**src/rtl/cabac_mvd_left_ctrl_pkg.sv**
```systemverilog
// Shared types and constants for the CABAC MVD left-neighbour sequencer.
// The optional CLR state is compiled in only when CABAC_MVD_CLR_EN is defined.
`ifndef FMV_WIDTH
`define FMV_WIDTH 8
`endif

package cabac_mvd_left_ctrl_pkg;

  localparam int MVD_W_P = `FMV_WIDTH + 1;

  // Context thresholds on |left| + |top|: below CTX_LO -> 0, above CTX_HI -> 2.
  localparam int unsigned CTX_LO = 3;
  localparam int unsigned CTX_HI = 32;

  typedef enum logic [2:0] {
    ST_IDLE  = 3'd0,
    ST_READ  = 3'd1,
    ST_CALC  = 3'd2,
    ST_WRITE = 3'd3
`ifdef CABAC_MVD_CLR_EN
    ,
    ST_CLR   = 3'd4
`endif
  } state_e;

endpackage

```
**src/rtl/cabac_mvd_left_ctrl_if.sv**
```systemverilog
// Request, context and left-memory signals of the MVD left-neighbour sequencer.
// Handshake: a request transfers on a rising edge where req_valid && req_ready.
interface cabac_mvd_left_ctrl_if #(
  parameter int MVD_W = cabac_mvd_left_ctrl_pkg::MVD_W_P
);
  logic               req_valid;
  logic               req_ready;
  logic [1:0]         req_row;
  logic               req_left_avail;
  logic [2*MVD_W-1:0] req_mvd;
  logic [2*MVD_W-1:0] req_top_mvd;
  logic               ctx_valid;
  logic [1:0]         ctx_x;
  logic [1:0]         ctx_y;
  logic               mem_r_en;
  logic [1:0]         mem_r_addr;
  logic [2*MVD_W-1:0] mem_r_data;
  logic               mem_w_en;
  logic [1:0]         mem_w_addr;
  logic [2*MVD_W-1:0] mem_w_data;
  logic [2:0]         dbg_state;

  modport slave (
    input  req_valid, req_row, req_left_avail, req_mvd, req_top_mvd, mem_r_data,
    output req_ready, ctx_valid, ctx_x, ctx_y, mem_r_en, mem_r_addr,
           mem_w_en, mem_w_addr, mem_w_data, dbg_state
  );

  modport master (
    output req_valid, req_row, req_left_avail, req_mvd, req_top_mvd, mem_r_data,
    input  req_ready, ctx_valid, ctx_x, ctx_y, mem_r_en, mem_r_addr,
           mem_w_en, mem_w_addr, mem_w_data, dbg_state
  );
endinterface

```
**src/rtl/cabac_mvd_left_ctrl_ctx_calc.sv**
```systemverilog
// Context increment for one MVD component from |left| + |top|.
// |-2^(MVD_W-1)| is representable in MVD_W unsigned bits, so the abs never wraps.
module cabac_mvd_ctx_calc
  import cabac_mvd_left_ctrl_pkg::*;
#(
  parameter int MVD_W = MVD_W_P
) (
  input  logic [MVD_W-1:0] left,
  input  logic [MVD_W-1:0] top,
  output logic [1:0]       ctx
);
  localparam logic [MVD_W:0] LO = (MVD_W+1)'(CTX_LO);
  localparam logic [MVD_W:0] HI = (MVD_W+1)'(CTX_HI);

  logic [MVD_W-1:0] abs_left;
  logic [MVD_W-1:0] abs_top;
  logic [MVD_W:0]   sum;

  assign abs_left = left[MVD_W-1] ? (~left + MVD_W'(1)) : left;
  assign abs_top  = top[MVD_W-1]  ? (~top + MVD_W'(1))  : top;
  assign sum      = {1'b0, abs_left} + {1'b0, abs_top};

  always_comb begin
    ctx = 2'd1;
    if (sum < LO)      ctx = 2'd0;
    else if (sum > HI) ctx = 2'd2;
  end
endmodule

```
**src/rtl/cabac_mvd_left_ctrl.sv**
```systemverilog
// Left-neighbour MVD sequencer: read left row, derive x/y contexts, write current MVD back.
// Define CABAC_MVD_CLR_EN to add the clr_i port and the four-row clear sequence.
module cabac_mvd_left_ctrl
  import cabac_mvd_left_ctrl_pkg::*;
#(
  parameter int MVD_W = MVD_W_P
) (
  input  logic                  clk,
  input  logic                  rst,
`ifdef CABAC_MVD_CLR_EN
  input  logic                  clr_i,
`endif
  cabac_mvd_left_ctrl_if.slave  bus
);
  state_e             state_q, state_d;
  logic [1:0]         row_q;
  logic               avail_q;
  logic [2*MVD_W-1:0] mvd_q;
  logic [2*MVD_W-1:0] top_q;
  logic [1:0]         ctx_x_q, ctx_y_q;
  logic [1:0]         ctx_x_d, ctx_y_d;
  logic [2*MVD_W-1:0] left;
  logic               clr_req;
  logic               accept;

`ifdef CABAC_MVD_CLR_EN
  logic [1:0] clr_row_q;
  assign clr_req = clr_i;
`else
  assign clr_req = 1'b0;
`endif

  // A pending clear takes priority over a simultaneous request.
  assign accept = (state_q == ST_IDLE) && bus.req_valid && !clr_req;
  assign left   = avail_q ? bus.mem_r_data : '0;

  cabac_mvd_ctx_calc #(.MVD_W(MVD_W)) u_ctx_x (
    .left (left[MVD_W-1:0]),
    .top  (top_q[MVD_W-1:0]),
    .ctx  (ctx_x_d)
  );

  cabac_mvd_ctx_calc #(.MVD_W(MVD_W)) u_ctx_y (
    .left (left[2*MVD_W-1:MVD_W]),
    .top  (top_q[2*MVD_W-1:MVD_W]),
    .ctx  (ctx_y_d)
  );

  always_ff @(posedge clk) begin
    if (rst) begin
      state_q <= ST_IDLE;
      row_q   <= '0;
      avail_q <= 1'b0;
      mvd_q   <= '0;
      top_q   <= '0;
      ctx_x_q <= '0;
      ctx_y_q <= '0;
`ifdef CABAC_MVD_CLR_EN
      clr_row_q <= '0;
`endif
    end else begin
      state_q <= state_d;
      if (accept) begin
        row_q   <= bus.req_row;
        avail_q <= bus.req_left_avail;
        mvd_q   <= bus.req_mvd;
        top_q   <= bus.req_top_mvd;
      end
      if (state_q == ST_CALC) begin
        ctx_x_q <= ctx_x_d;
        ctx_y_q <= ctx_y_d;
      end
`ifdef CABAC_MVD_CLR_EN
      clr_row_q <= (state_q == ST_CLR) ? clr_row_q + 2'd1 : 2'd0;
`endif
    end
  end

  always_comb begin
    state_d = state_q;
    case (state_q)
      ST_IDLE: begin
`ifdef CABAC_MVD_CLR_EN
        if (clr_req) state_d = ST_CLR;
        else
`endif
        if (bus.req_valid) state_d = ST_READ;
      end
      ST_READ:  state_d = ST_CALC;
      ST_CALC:  state_d = ST_WRITE;
      ST_WRITE: state_d = ST_IDLE;
`ifdef CABAC_MVD_CLR_EN
      ST_CLR:   if (clr_row_q == 2'd3) state_d = ST_IDLE;
`endif
      default:  state_d = ST_IDLE;
    endcase
  end

  // Read and write strobes live in different states, so a row is never read and written together.
  always_comb begin
    bus.req_ready  = 1'b0;
    bus.ctx_valid  = 1'b0;
    bus.mem_r_en   = 1'b0;
    bus.mem_r_addr = '0;
    bus.mem_w_en   = 1'b0;
    bus.mem_w_addr = '0;
    bus.mem_w_data = '0;
    case (state_q)
      ST_IDLE: bus.req_ready = !clr_req;
      ST_READ: begin
        bus.mem_r_en   = 1'b1;
        bus.mem_r_addr = row_q;
      end
      ST_WRITE: begin
        bus.ctx_valid  = 1'b1;
        bus.mem_w_en   = 1'b1;
        bus.mem_w_addr = row_q;
        bus.mem_w_data = mvd_q;
      end
`ifdef CABAC_MVD_CLR_EN
      ST_CLR: begin
        bus.mem_w_en   = 1'b1;
        bus.mem_w_addr = clr_row_q;
      end
`endif
      default: ;
    endcase
  end

  assign bus.ctx_x     = ctx_x_q;
  assign bus.ctx_y     = ctx_y_q;
  assign bus.dbg_state = state_q;
endmodule

```
**src/flat_wrapper.sv**
```systemverilog
// flat-port wrapper written by rule: the top's interface ports become plain ports
module cabac_mvd_left_ctrl_flat import cabac_mvd_left_ctrl_pkg::*;
#(
  parameter int MVD_W = MVD_W_P
)
  (clk, rst, bus_req_valid, bus_req_row, bus_req_left_avail, bus_req_mvd, bus_req_top_mvd, bus_mem_r_data, bus_req_ready, bus_ctx_valid, bus_ctx_x, bus_ctx_y, bus_mem_r_en, bus_mem_r_addr, bus_mem_w_en, bus_mem_w_addr, bus_mem_w_data, bus_dbg_state);
  cabac_mvd_left_ctrl_if #(.MVD_W(MVD_W)) bus_i ();
  input  logic clk;
  input  logic rst;
  input wire logic [$bits(bus_i.req_valid)-1:0] bus_req_valid;
  input wire logic [$bits(bus_i.req_row)-1:0] bus_req_row;
  input wire logic [$bits(bus_i.req_left_avail)-1:0] bus_req_left_avail;
  input wire logic [$bits(bus_i.req_mvd)-1:0] bus_req_mvd;
  input wire logic [$bits(bus_i.req_top_mvd)-1:0] bus_req_top_mvd;
  input wire logic [$bits(bus_i.mem_r_data)-1:0] bus_mem_r_data;
  output wire logic [$bits(bus_i.req_ready)-1:0] bus_req_ready;
  output wire logic [$bits(bus_i.ctx_valid)-1:0] bus_ctx_valid;
  output wire logic [$bits(bus_i.ctx_x)-1:0] bus_ctx_x;
  output wire logic [$bits(bus_i.ctx_y)-1:0] bus_ctx_y;
  output wire logic [$bits(bus_i.mem_r_en)-1:0] bus_mem_r_en;
  output wire logic [$bits(bus_i.mem_r_addr)-1:0] bus_mem_r_addr;
  output wire logic [$bits(bus_i.mem_w_en)-1:0] bus_mem_w_en;
  output wire logic [$bits(bus_i.mem_w_addr)-1:0] bus_mem_w_addr;
  output wire logic [$bits(bus_i.mem_w_data)-1:0] bus_mem_w_data;
  output wire logic [$bits(bus_i.dbg_state)-1:0] bus_dbg_state;
  assign bus_i.req_valid = bus_req_valid;
  assign bus_i.req_row = bus_req_row;
  assign bus_i.req_left_avail = bus_req_left_avail;
  assign bus_i.req_mvd = bus_req_mvd;
  assign bus_i.req_top_mvd = bus_req_top_mvd;
  assign bus_i.mem_r_data = bus_mem_r_data;
  assign bus_req_ready = bus_i.req_ready;
  assign bus_ctx_valid = bus_i.ctx_valid;
  assign bus_ctx_x = bus_i.ctx_x;
  assign bus_ctx_y = bus_i.ctx_y;
  assign bus_mem_r_en = bus_i.mem_r_en;
  assign bus_mem_r_addr = bus_i.mem_r_addr;
  assign bus_mem_w_en = bus_i.mem_w_en;
  assign bus_mem_w_addr = bus_i.mem_w_addr;
  assign bus_mem_w_data = bus_i.mem_w_data;
  assign bus_dbg_state = bus_i.dbg_state;
  cabac_mvd_left_ctrl #(.MVD_W(MVD_W)) u_core (.clk(clk), .rst(rst), .bus(bus_i));
endmodule
```
**config.mk**
```make
export PLATFORM = asap7
export DESIGN_NAME = cabac_mvd_left_ctrl_flat
export DESIGN_NICKNAME = d
export VERILOG_FILES = /design/src/rtl/cabac_mvd_left_ctrl_pkg.sv /design/src/rtl/cabac_mvd_left_ctrl_if.sv /design/src/rtl/cabac_mvd_left_ctrl_ctx_calc.sv /design/src/rtl/cabac_mvd_left_ctrl.sv /design/src/flat_wrapper.sv
export SDC_FILE = /design/constraint.sdc
export NUM_CORES = 1
export LEC_CHECK = 0
export BUFFER_PORTS_ARGS = -buffer_cell BUFx2_ASAP7_75t_R
export CAP_MARGIN = 20
export CORE_ASPECT_RATIO = 2
export CORE_MARGIN = 1.5
export CORE_UTILIZATION = 40
export CORNER = TC
export CTS_CLUSTER_DIAMETER = 10
export CTS_CLUSTER_SIZE = 10
export DETAILED_ROUTE_END_ITERATION = 10
export PLACE_DENSITY_LB_ADDON = 0.05
export SLEW_MARGIN = 20
export SYNTH_ARGS = -nofsm -noshare
export SYNTH_HDL_FRONTEND = slang
export SYNTH_SLANG_ARGS = --single-unit
```
**constraint.sdc**
```tcl
# times in ps, capacitances in fF
create_clock -name clk -period 1340 [get_ports clk]
set_input_delay 201 -clock clk [delete_from_list [all_inputs] [get_ports clk]]
set_output_delay 201 -clock clk [all_outputs]
set_load 1 [all_outputs]
```
==> results of run 1 <==
worst reg2reg max path, stage by stage, from the launching register on:
cell	delay, ps
DFFHQNx1	94
INVx1	80
AND3x1	50
INVx1	15
FAx1	22
INVx1	18
FAx1	36
FAx1	38
OR3x1	42
AND3x1	22
OA211x2	31
OA211x2	34
AO32x1	30
synth_stat cells, types with 8 or more instances:
cell type	count	share of area, %
OA211x2	49	13
NAND2x1	48	9.6
DFFHQNx1	45	30
INVx1	31	3.1
NOR2x1	31	6.2
BUFx2	22	3.7
AND3x1	14	2.8
OR3x1	13	2.6
AO21x1	10	2.0
OA21x2	10	2.3
XNOR2x2	10	3.7
AOI21x1	8	2.1
registers in the layout (all words and copies together) (netlist names):
register              cells
u_core.top_q             18
u_core.mvd_q             18
u_core.bus.dbg_state      2
u_core.bus.ctx_x          2
u_core.row_q              2
u_core.bus.ctx_y          2
u_core.avail_q            1
report_power, final:
| part | total [µW] | leakage, µW | internal, µW | switching, µW |
|---|---|---|---|---|
| Combinational | 36.3 | 0.0303 | 19.3 | 17.0 |
| Sequential | 49.3 | 0.0102 | 44.7 | 4.65 |
| Clock | 21.3 | 0.000801 | 8.98 | 12.3 |
stage by stage:
stage,instance area (µm²),worst slack [ps],utilization [%]
after floorplan,43.6,705,-
after global placement,51.7,688,48.3
after detailed placement,51.7,681,48.3
after CTS,52.4,748,49.0
after global routing,52.4,732,49.0
final,52.4,748,49.0
per-layer routing:
metal | vias up | GRT usage, %
M6 | 0 | 0
M1 | 1334 | -
M4 | 55 | 2.85
M3 | 136 | 12.5
M5 | 2 | 3.33
M2 | 1714 | 11.2
M7 | - | 0
worst paths after layout:
kind                                         start                          endpoint  slack [ps]  cells after the start
setup / recovery                bus_mem_r_data[17]  u_core.bus.ctx_y[0]$_SDFFE_PP0P_         748                     16
hold / removal    u_core.bus.ctx_y[1]$_SDFFE_PP0P_  u_core.bus.ctx_y[1]$_SDFFE_PP0P_          59                      1
hold reg to reg   u_core.bus.ctx_y[1]$_SDFFE_PP0P_  u_core.bus.ctx_y[1]$_SDFFE_PP0P_          59                      1
setup reg to reg       u_core.avail_q$_SDFFE_PP0P_  u_core.bus.ctx_x[0]$_SDFFE_PP0P_         827                     12
logic make-up (layout without fill, tap and decap cells):
kind of cell	Yosys count	count (layout)	share of synthesized area, %
xor+xnor	18	18	6.69
simple gates	131	131	27.7
buf+inv	55	132	7.32
compound gates	91	91	24.6
other cells	1	1	0.100
fa+ha+maj	8	8	3.41
flops	45	45	30.1
area by class of cell:
type | count | area share (%)
repair buffers | 93 | 13.0
well taps | 108 | 6.00
tie cells | 1 | 0.0834
flip-flops and latches | 45 | 25.0
multi-input cells | 248 | 51.9
clock buffers | 8 | 1.39
inverters | 31 | 2.59
==> reports/metrics.csv, run 1 <==
metric,value,unit
Clock Tree Root,BUFx4,
run status,"complete, no violations",
clock buffer count from CTS,5,
Slew HR,28.7,%
endpoint type of the worst setup path,register,
net count of the mapped netlist,415,
area added between synthesis and finish,20.3,%
initial core utilization,40.7,%
via count of the first global-routing pass,3206,
startpoint class of the critical path,input pin,
"most common cell after layout, fill and taps aside",BUFx2,
area enclosed by the die boundary,184,µm²
final standard cell count with taps included and fillers excluded,534,
Ant. Diodes,0,
number of storage elements in the synthesis netlist,45,
class of the worst hold path,register to register,
count of mapped cells out of synthesis,349,
wire length on M3,455,µm
die boundary width,10.4,µm
number of hold-slack violations in the final timing report,0,
Worst VDD drop,0.593,mV
Synth warnings,1,
buffer count from post-CTS setup fixing,0,
fraction of final layout cells with drive strength greater than 1,45.1,%
overall power consumption,107,µW
number of fill cells,629,
via/cell ratio,6.07,
prevailing post-synth register cell,DFFHQNx1,
Post-DP HPWL,737,µm
deepest level of the CTS H-tree,2,
maximum number of pins on one net before global-route repair,43,
clock latency reported for the late side of the worst-skew pair,56,ps
time the worst path needs with I/O delays and setup,592,ps
number of gates resized after cts,0,
overall global routing resource usage,6.13,%
clock tree from TritonCTS,done,
CTS max path bufs,2,
worst slew pin tran,228,ps
I/O pin count,93,
Async SR Flop Fraction,0,%
area occupied by multi-input gates,27.2,µm²
critical path data arrival time,636,ps
count of buffers inserted at the top-level ports,91,
final antenna-violating net count,0,
Setup TNS Final,0,ps
Clock Skew,2.58,ps
final period utilization,44.1,%
Final Slew Violations,0,
"commonest cells after routing, fill and taps aside","BUFx2, OA211x2, NAND2x1, DFFHQNx1",
# setup viols final,0,
cell at the slowest stage of the critical path,FAx1,
leakage power figure,0.0413,µW
type of the worst setup path,input pin to register,
CORE AREA,107,µm²
fraction of the yosys area taken by sequential cells,30.1,%
hold-fix buffer count after cts,0,
Placed Instances,526,
combined area of all synthesized cells,43.6,µm²
sum of overflow across all layers after global routing,0,
ratio of total power to cell area,2040,nW/µm²
via count of the routed design,3241,
first-pass GRT wire length,1500,µm
wire length per cell,1.73,µm
total length of routed M4 wires,75,µm
CP Max Fanout,9,
"critical path, cell by cell",BUFx2 -> INVx1 -> OR3x1 -> AO21x1 -> FAx1 -> INVx1 -> FAx1 -> INVx1 -> FAx1 -> OR2x2 -> AOI211x1 -> OR3x1 -> XOR2x2 -> AND3x1 -> OA211x2 -> AO32x1,
"Avg Cell Area, Syn",0.125,µm²
clock sink count,45,
max-capacitance violation count,0,
final weighted congestion in routability-driven placement,0.531,
largest incremental delay on the critical path,41,ps
violation count after the first detailed-route iteration,91,
hold_ws,59.4,ps
1st-pass router iterations,3,
count of buffer and inverter cells on the critical path,4,
RSZ-0062 raised after global routing,no,
floorplan row count,54,
final layout net count,491,
detailed-route wire length,925,µm
clock-pin slew on the worst setup and hold paths,25,ps
height of the chip,17.8,µm
Worst path top cell family by delay,simple AND/OR/NAND/NOR gates,
routed length on M2,327,µm
register area,13.1,µm²
"Distinct cells, synth",33,
endpoint required time on the critical path,1384,ps
post-route DRC violation count,0,
top achievable clock speed,1690,MHz
Note: power is estimated with default switching activity, not from simulation.
==> run 2, diff against run 1 <==
==> constraint.sdc (replaced) <==
# times in ps, capacitances in fF
create_clock -name clk -period 480 [get_ports clk]
set_input_delay 72 -clock clk [delete_from_list [all_inputs] [get_ports clk]]
set_output_delay 72 -clock clk [all_outputs]
set_load 1 [all_outputs]
==> run 2 against run 1 <==
Effect of this change:
- critical endpoint unchanged
- sequential share of layout area down 0.56 points
- register-to-register slack worse by 810 ps
- largest cell class unchanged
- critical path depth down 3
==> reports/metrics.csv, run 2 (synthesized netlist as in run 1, its figures left out) <==
metric,value,unit
setup slack of the worst register-to-register path,20,ps
count of buffers inserted at the top-level ports,91,
CP Max Fanout,7,
clock-pin slew on the worst setup and hold paths,25,ps
type of the worst setup path,register to register,
critical path data arrival time,507,ps
Post-Place Setup Slack,-30.0,ps
post-route DRC violation count,0,
clock sink count,45,
# setup viols final,0,
violation count after the first detailed-route iteration,93,
via count of the routed design,3332,
Setup TNS Final,0,ps
RSZ-0062 raised after global routing,no,
die boundary width,10.4,µm
clock tree from TritonCTS,done,
class of the worst hold path,input pin to register,
height of the chip,17.8,µm
detailed-route wire length,952,µm
clock latency reported for the late side of the worst-skew pair,57,ps
number of fill cells,615,
top achievable clock speed,2170,MHz
area enclosed by the die boundary,184,µm²
smallest setup slack after layout,20.1,ps
I/O pin count,93,
"critical path, cell by cell",OR3x1 -> FAx1 -> INVx1 -> FAx1 -> INVx1 -> FAx1 -> INVx1 -> OA211x2 -> OR3x1 -> XOR2x2 -> AND3x1 -> OA211x2 -> AO32x1,
cell at the slowest stage of the critical path,DFFHQNx1,
final layout net count,503,
CORE AREA,107,µm²
fraction of final layout cells with drive strength greater than 1,47.1,%
"most common cell after layout, fill and taps aside",BUFx2,
Ant. Diodes,0,
maximum number of pins on one net before global-route repair,47,
initial core utilization,40.7,%
time the worst path needs with I/O delays and setup,460,ps
endpoint type of the worst setup path,register,
final antenna-violating net count,0,
"Core Util, Final",50.1,%
area added between synthesis and finish,23.0,%
CTS max path bufs,2,
Clock Tree Root,BUFx4,
count of buffer and inverter cells on the critical path,3,
sum of overflow across all layers after global routing,0,
largest incremental delay on the critical path,81,ps
wire length per cell,1.75,µm
overall power consumption,306,µW
buffer count from post-CTS setup fixing,0,
Final Slew Violations,0,
worst slew pin tran,234,ps
leading registers by flop count,"u_core.mvd_q (18), u_core.top_q (18)",
number of hold-slack violations in the final timing report,0,
Clock Skew,3.29,ps
1st-pass router iterations,3,
Worst path top cell family by delay,simple AND/OR/NAND/NOR gates,
Slew HR,26.8,%
Post-DP HPWL,765,µm
ratio of total power to cell area,5710,nW/µm²
leakage power figure,0.0433,µW
final period utilization,95.8,%
endpoint required time on the critical path,527,ps
final weighted congestion in routability-driven placement,0.529,
first-pass GRT wire length,1510,µm
run status,"complete, no violations",
via/cell ratio,6.11,
via count of the first global-routing pass,3249,
overall global routing resource usage,6.20,%
max-capacitance violation count,0,
floorplan row count,54,
hold_ws,33.3,ps
Worst VDD drop,1.26,mV
deepest level of the CTS H-tree,2,
clock buffer count from CTS,5,
"commonest cells after routing, fill and taps aside","BUFx2, OA211x2, NAND2x1, DFFHQNx1, NOR2x1",
startpoint class of the critical path,register,
[run 2: final timing paths]
check,end,start,cells after the start
hold / removal,u_core.bus.dbg_state[1]$_SDFFE_PP0P_,rst,2
hold reg to reg,u_core.bus.ctx_x[1]$_SDFFE_PP0P_,u_core.bus.ctx_x[1]$_SDFFE_PP0P_,1
setup / recovery,u_core.bus.ctx_y[0]$_SDFFE_PP0P_,u_core.avail_q$_SDFFE_PP0P_,13
setup reg to reg,u_core.bus.ctx_y[0]$_SDFFE_PP0P_,u_core.avail_q$_SDFFE_PP0P_,13
[run 2: layout make-up]
| class | instances | area (µm²) | share of cell area, % |
|---|---|---|---|
| multi-input combinational | 248 | 27.3 | 50.8 |
| sequential | 45 | 13.1 | 24.5 |
| timing repair buffer | 105 | 7.86 | 14.7 |
| tap | 108 | 3.15 | 5.87 |
| inverter | 31 | 1.43 | 2.66 |
| clock buffer | 6 | 0.714 | 1.33 |
| clock inverter | 1 | 0.0729 | 0.136 |
| tie | 1 | 0.0437 | 0.0815 |
[run 2: routing by layer]
layer	vias to the layer above	global-route usage [%]	part of all wire, %	routed length, µm
M1	1356	-	-	-
M2	1761	11.3	35	335
M3	164	12.9	49	466
M4	51	2.88	8.5	81
M5	0	3.22	7.0	67
M6	0	0	0	0
M7	-	0	0	0
[run 2: repair_timing]
action / CTS / global route
gates resized for setup: 1 / 0
hold buffers: 0 / 0
setup endpoints to repair: 1 / 0
[run 2: metrics by stage]
stage | instance area (µm²) | cells
after floorplan | 43.9 | 349
after global placement | 52.8 | 538
after detailed placement | 52.8 | 538
after CTS | 53.6 | 545
after global routing | 53.6 | 545
final | 53.6 | 545
[run 2: power by group]
part	switching [µW]	total, µW	internal (µW)
Clock	35.4	64.0	28.5
Sequential	10.7	135	125
Combinational	50.4	107	56.6
==> run 3, diff against run 2 <==
--- a/config.mk
+++ b/config.mk
@@ -8,13 +8,13 @@
 export BUFFER_PORTS_ARGS = -buffer_cell BUFx2_ASAP7_75t_R
 export CAP_MARGIN = 20
 export CORE_ASPECT_RATIO = 2
-export CORE_MARGIN = 1.5
+export CORE_MARGIN = 2
 export CORE_UTILIZATION = 40
 export CORNER = TC
 export CTS_CLUSTER_DIAMETER = 10
 export CTS_CLUSTER_SIZE = 10
 export DETAILED_ROUTE_END_ITERATION = 10
-export PLACE_DENSITY_LB_ADDON = 0.05
+export PLACE_DENSITY = 0.7
 export SLEW_MARGIN = 20
 export SYNTH_ARGS = -nofsm -noshare
 export SYNTH_HDL_FRONTEND = slang
==> run 3 against run 2 <==
Effect of this change:
- worst hold slack gained 1.9 ps
- worst setup slack gained 7.3 ps
- global-route usage shrank 0.84 points
- clock skew shrank 0.93 ps
- register-to-register slack gained 7 ps
- largest power group unchanged
==> reports/metrics.csv, run 3 (synthesized netlist as in run 1, its figures left out) <==
metric,value,unit
run status,"complete, no violations",
Ant. Diodes,0,
deepest level of the CTS H-tree,2,
Worst VDD drop,2.00,mV
I/O pin count,93,
via count of the routed design,3338,
clock sink count,45,
final weighted congestion in routability-driven placement,0.554,
area added between synthesis and finish,22.6,%
Slew HR,26.8,%
final standard cell count with taps included and fillers excluded,544,
type of the worst setup path,register to register,
top achievable clock speed,2210,MHz
buffer count from post-CTS setup fixing,0,
time the worst path needs with I/O delays and setup,453,ps
Worst path top cell family by delay,compound AO/OA/AOI/OAI gates,
first-pass GRT wire length,1470,µm
Clock Tree Root,BUFx4,
via/cell ratio,6.14,
Final Slew Violations,0,
overall power consumption,302,µW
clock tree from TritonCTS,done,
RSZ-0062 raised after global routing,no,
leakage power figure,0.0429,µW
critical path data arrival time,498,ps
via count of the first global-routing pass,3179,
CP Max Fanout,3,
initial core utilization,41.0,%
max-capacitance violation count,0,
setup slack of the worst register-to-register path,27,ps
sum of overflow across all layers after global routing,0,
"Core Util, Final",50.3,%
number of hold-slack violations in the final timing report,0,
startpoint class of the critical path,register,
final layout net count,502,
detailed-route wire length,957,µm
final period utilization,94.3,%
post-route DRC violation count,0,
overall global routing resource usage,5.36,%
CORE AREA,106,µm²
HP Start,rst,
violation count after the first detailed-route iteration,98,
"commonest cells after routing, fill and taps aside","BUFx2, OA211x2, NAND2x1, DFFHQNx1, NOR2x1",
endpoint type of the worst setup path,register,
count of buffer and inverter cells on the critical path,3,
Placed Instances,537,
maximum number of pins on one net before global-route repair,43,
hold-fix buffer count after cts,0,
1st-pass router iterations,4,
clock latency reported for the late side of the worst-skew pair,56,ps
endpoint required time on the critical path,526,ps
CTS max path bufs,2,
cell count of the worst hold path,2,
clock-pin slew on the worst setup and hold paths,26,ps
final antenna-violating net count,0,
worst slew pin tran,234,ps
# setup viols final,0,
startpoint of the lowest-slack register-to-register path,u_core.top_q[9]$_SDFFE_PP0P_,
fraction of final layout cells with drive strength greater than 1,46.8,%
"critical path, cell by cell",OR2x2 -> XNOR2x2 -> FAx1 -> INVx1 -> FAx1 -> INVx1 -> FAx1 -> INVx1 -> OA211x2 -> OR3x1 -> XOR2x2 -> AND3x1 -> OA211x2 -> AO32x1,
cell at the slowest stage of the critical path,DFFHQNx1,
die boundary width,11.4,µm
"most common cell after layout, fill and taps aside",BUFx2,
floorplan row count,54,
clock buffer count from CTS,5,
ratio of total power to cell area,5640,nW/µm²
reg2reg path depth,14,
largest incremental delay on the critical path,57,ps
hold worst-path end,u_core.bus.ctx_y[1]$_SDFFE_PP0P_,
height of the chip,18.8,µm
number of gates resized after cts,0,
endpoint of the most critical register-to-register path,u_core.bus.ctx_y[0]$_SDFFE_PP0P_,
wire length per cell,1.76,µm
Clock Skew,2.36,ps
count of buffers inserted at the top-level ports,91,
leading registers by flop count,"u_core.mvd_q (18), u_core.top_q (18)",
class of the worst hold path,input pin to register,
area enclosed by the die boundary,214,µm²
Post-DP HPWL,758,µm
-- run 3: changes by cell type in the layout (fill, tap and decap cells not counted), sizes merged --
cell,previous run,this run
INV,32,31
-- run 3: power by group --
group,leakage [µW],internal [µW],switching (µW)
sequential,0.0102,125,10.6
clock,0.000801,24.8,35.0
combinational,0.0319,56.3,50.3
-- run 3: area by class of cell --
class,count,area (µm²)
fillers,610,52.8
well taps,108,3.15
multi-input cells,248,27.3
tie cells,1,0.0437
flip-flops and latches,45,13.1
inverters,31,1.41
repair buffers,104,7.77
clock buffers,7,0.700
-- run 3: worst max-delay path by stage --
stage | from | endpoint | slack [ps] | depth (start not counted)
after detailed placement | bus_mem_r_data[9] | u_core.bus.ctx_y[0]$_SDFFE_PP0P_ | -20 | 16
after CTS | u_core.top_q[9]$_SDFFE_PP0P_ | u_core.bus.ctx_y[0]$_SDFFE_PP0P_ | 26 | 14
after floorplan | bus_mem_r_data[17] | u_core.bus.ctx_y[0]$_SDFFE_PP0P_ | -4 | 16
after global routing | u_core.top_q[9]$_SDFFE_PP0P_ | u_core.bus.ctx_y[0]$_SDFFE_PP0P_ | 11 | 14
final | u_core.top_q[9]$_SDFFE_PP0P_ | u_core.bus.ctx_y[0]$_SDFFE_PP0P_ | 27 | 14
after global placement | bus_mem_r_data[9] | u_core.bus.ctx_y[0]$_SDFFE_PP0P_ | -14 | 16
-- run 3: worst reg2reg max path, delay by kind of cell, from the launching register on --
family	cells	stage delay, ps
simple gates	3	79
flops	1	57
fa+ha+maj	3	87
buf+inv	3	54
compound gates	3	91
xor+xnor	2	75
-- run 3: through the flow --
stage	TNS [ps]	worst slack [ps]	hold slack (ps)	instance area, µm²
floorplan	-4.06	-4.06	56.5	43.9
global placement	-14.1	-14.1	58.3	52.8
detailed placement	-19.9	-19.6	58.7	52.8
CTS	0	26.2	34.2	53.5
global route	0	11.5	33.6	53.5
finish	0	27.4	35.2	53.5
-- run 3: layer usage --
layer  global-route usage [%]  up-vias  routed length (µm)
M7                          0        -                   0
M6                          0        0                   0
M5                       2.78        0                  84
M4                       2.87       49                  97
M3                       10.3      175                 437
M2                       10.4     1760                 337
M1                          -     1354                   -
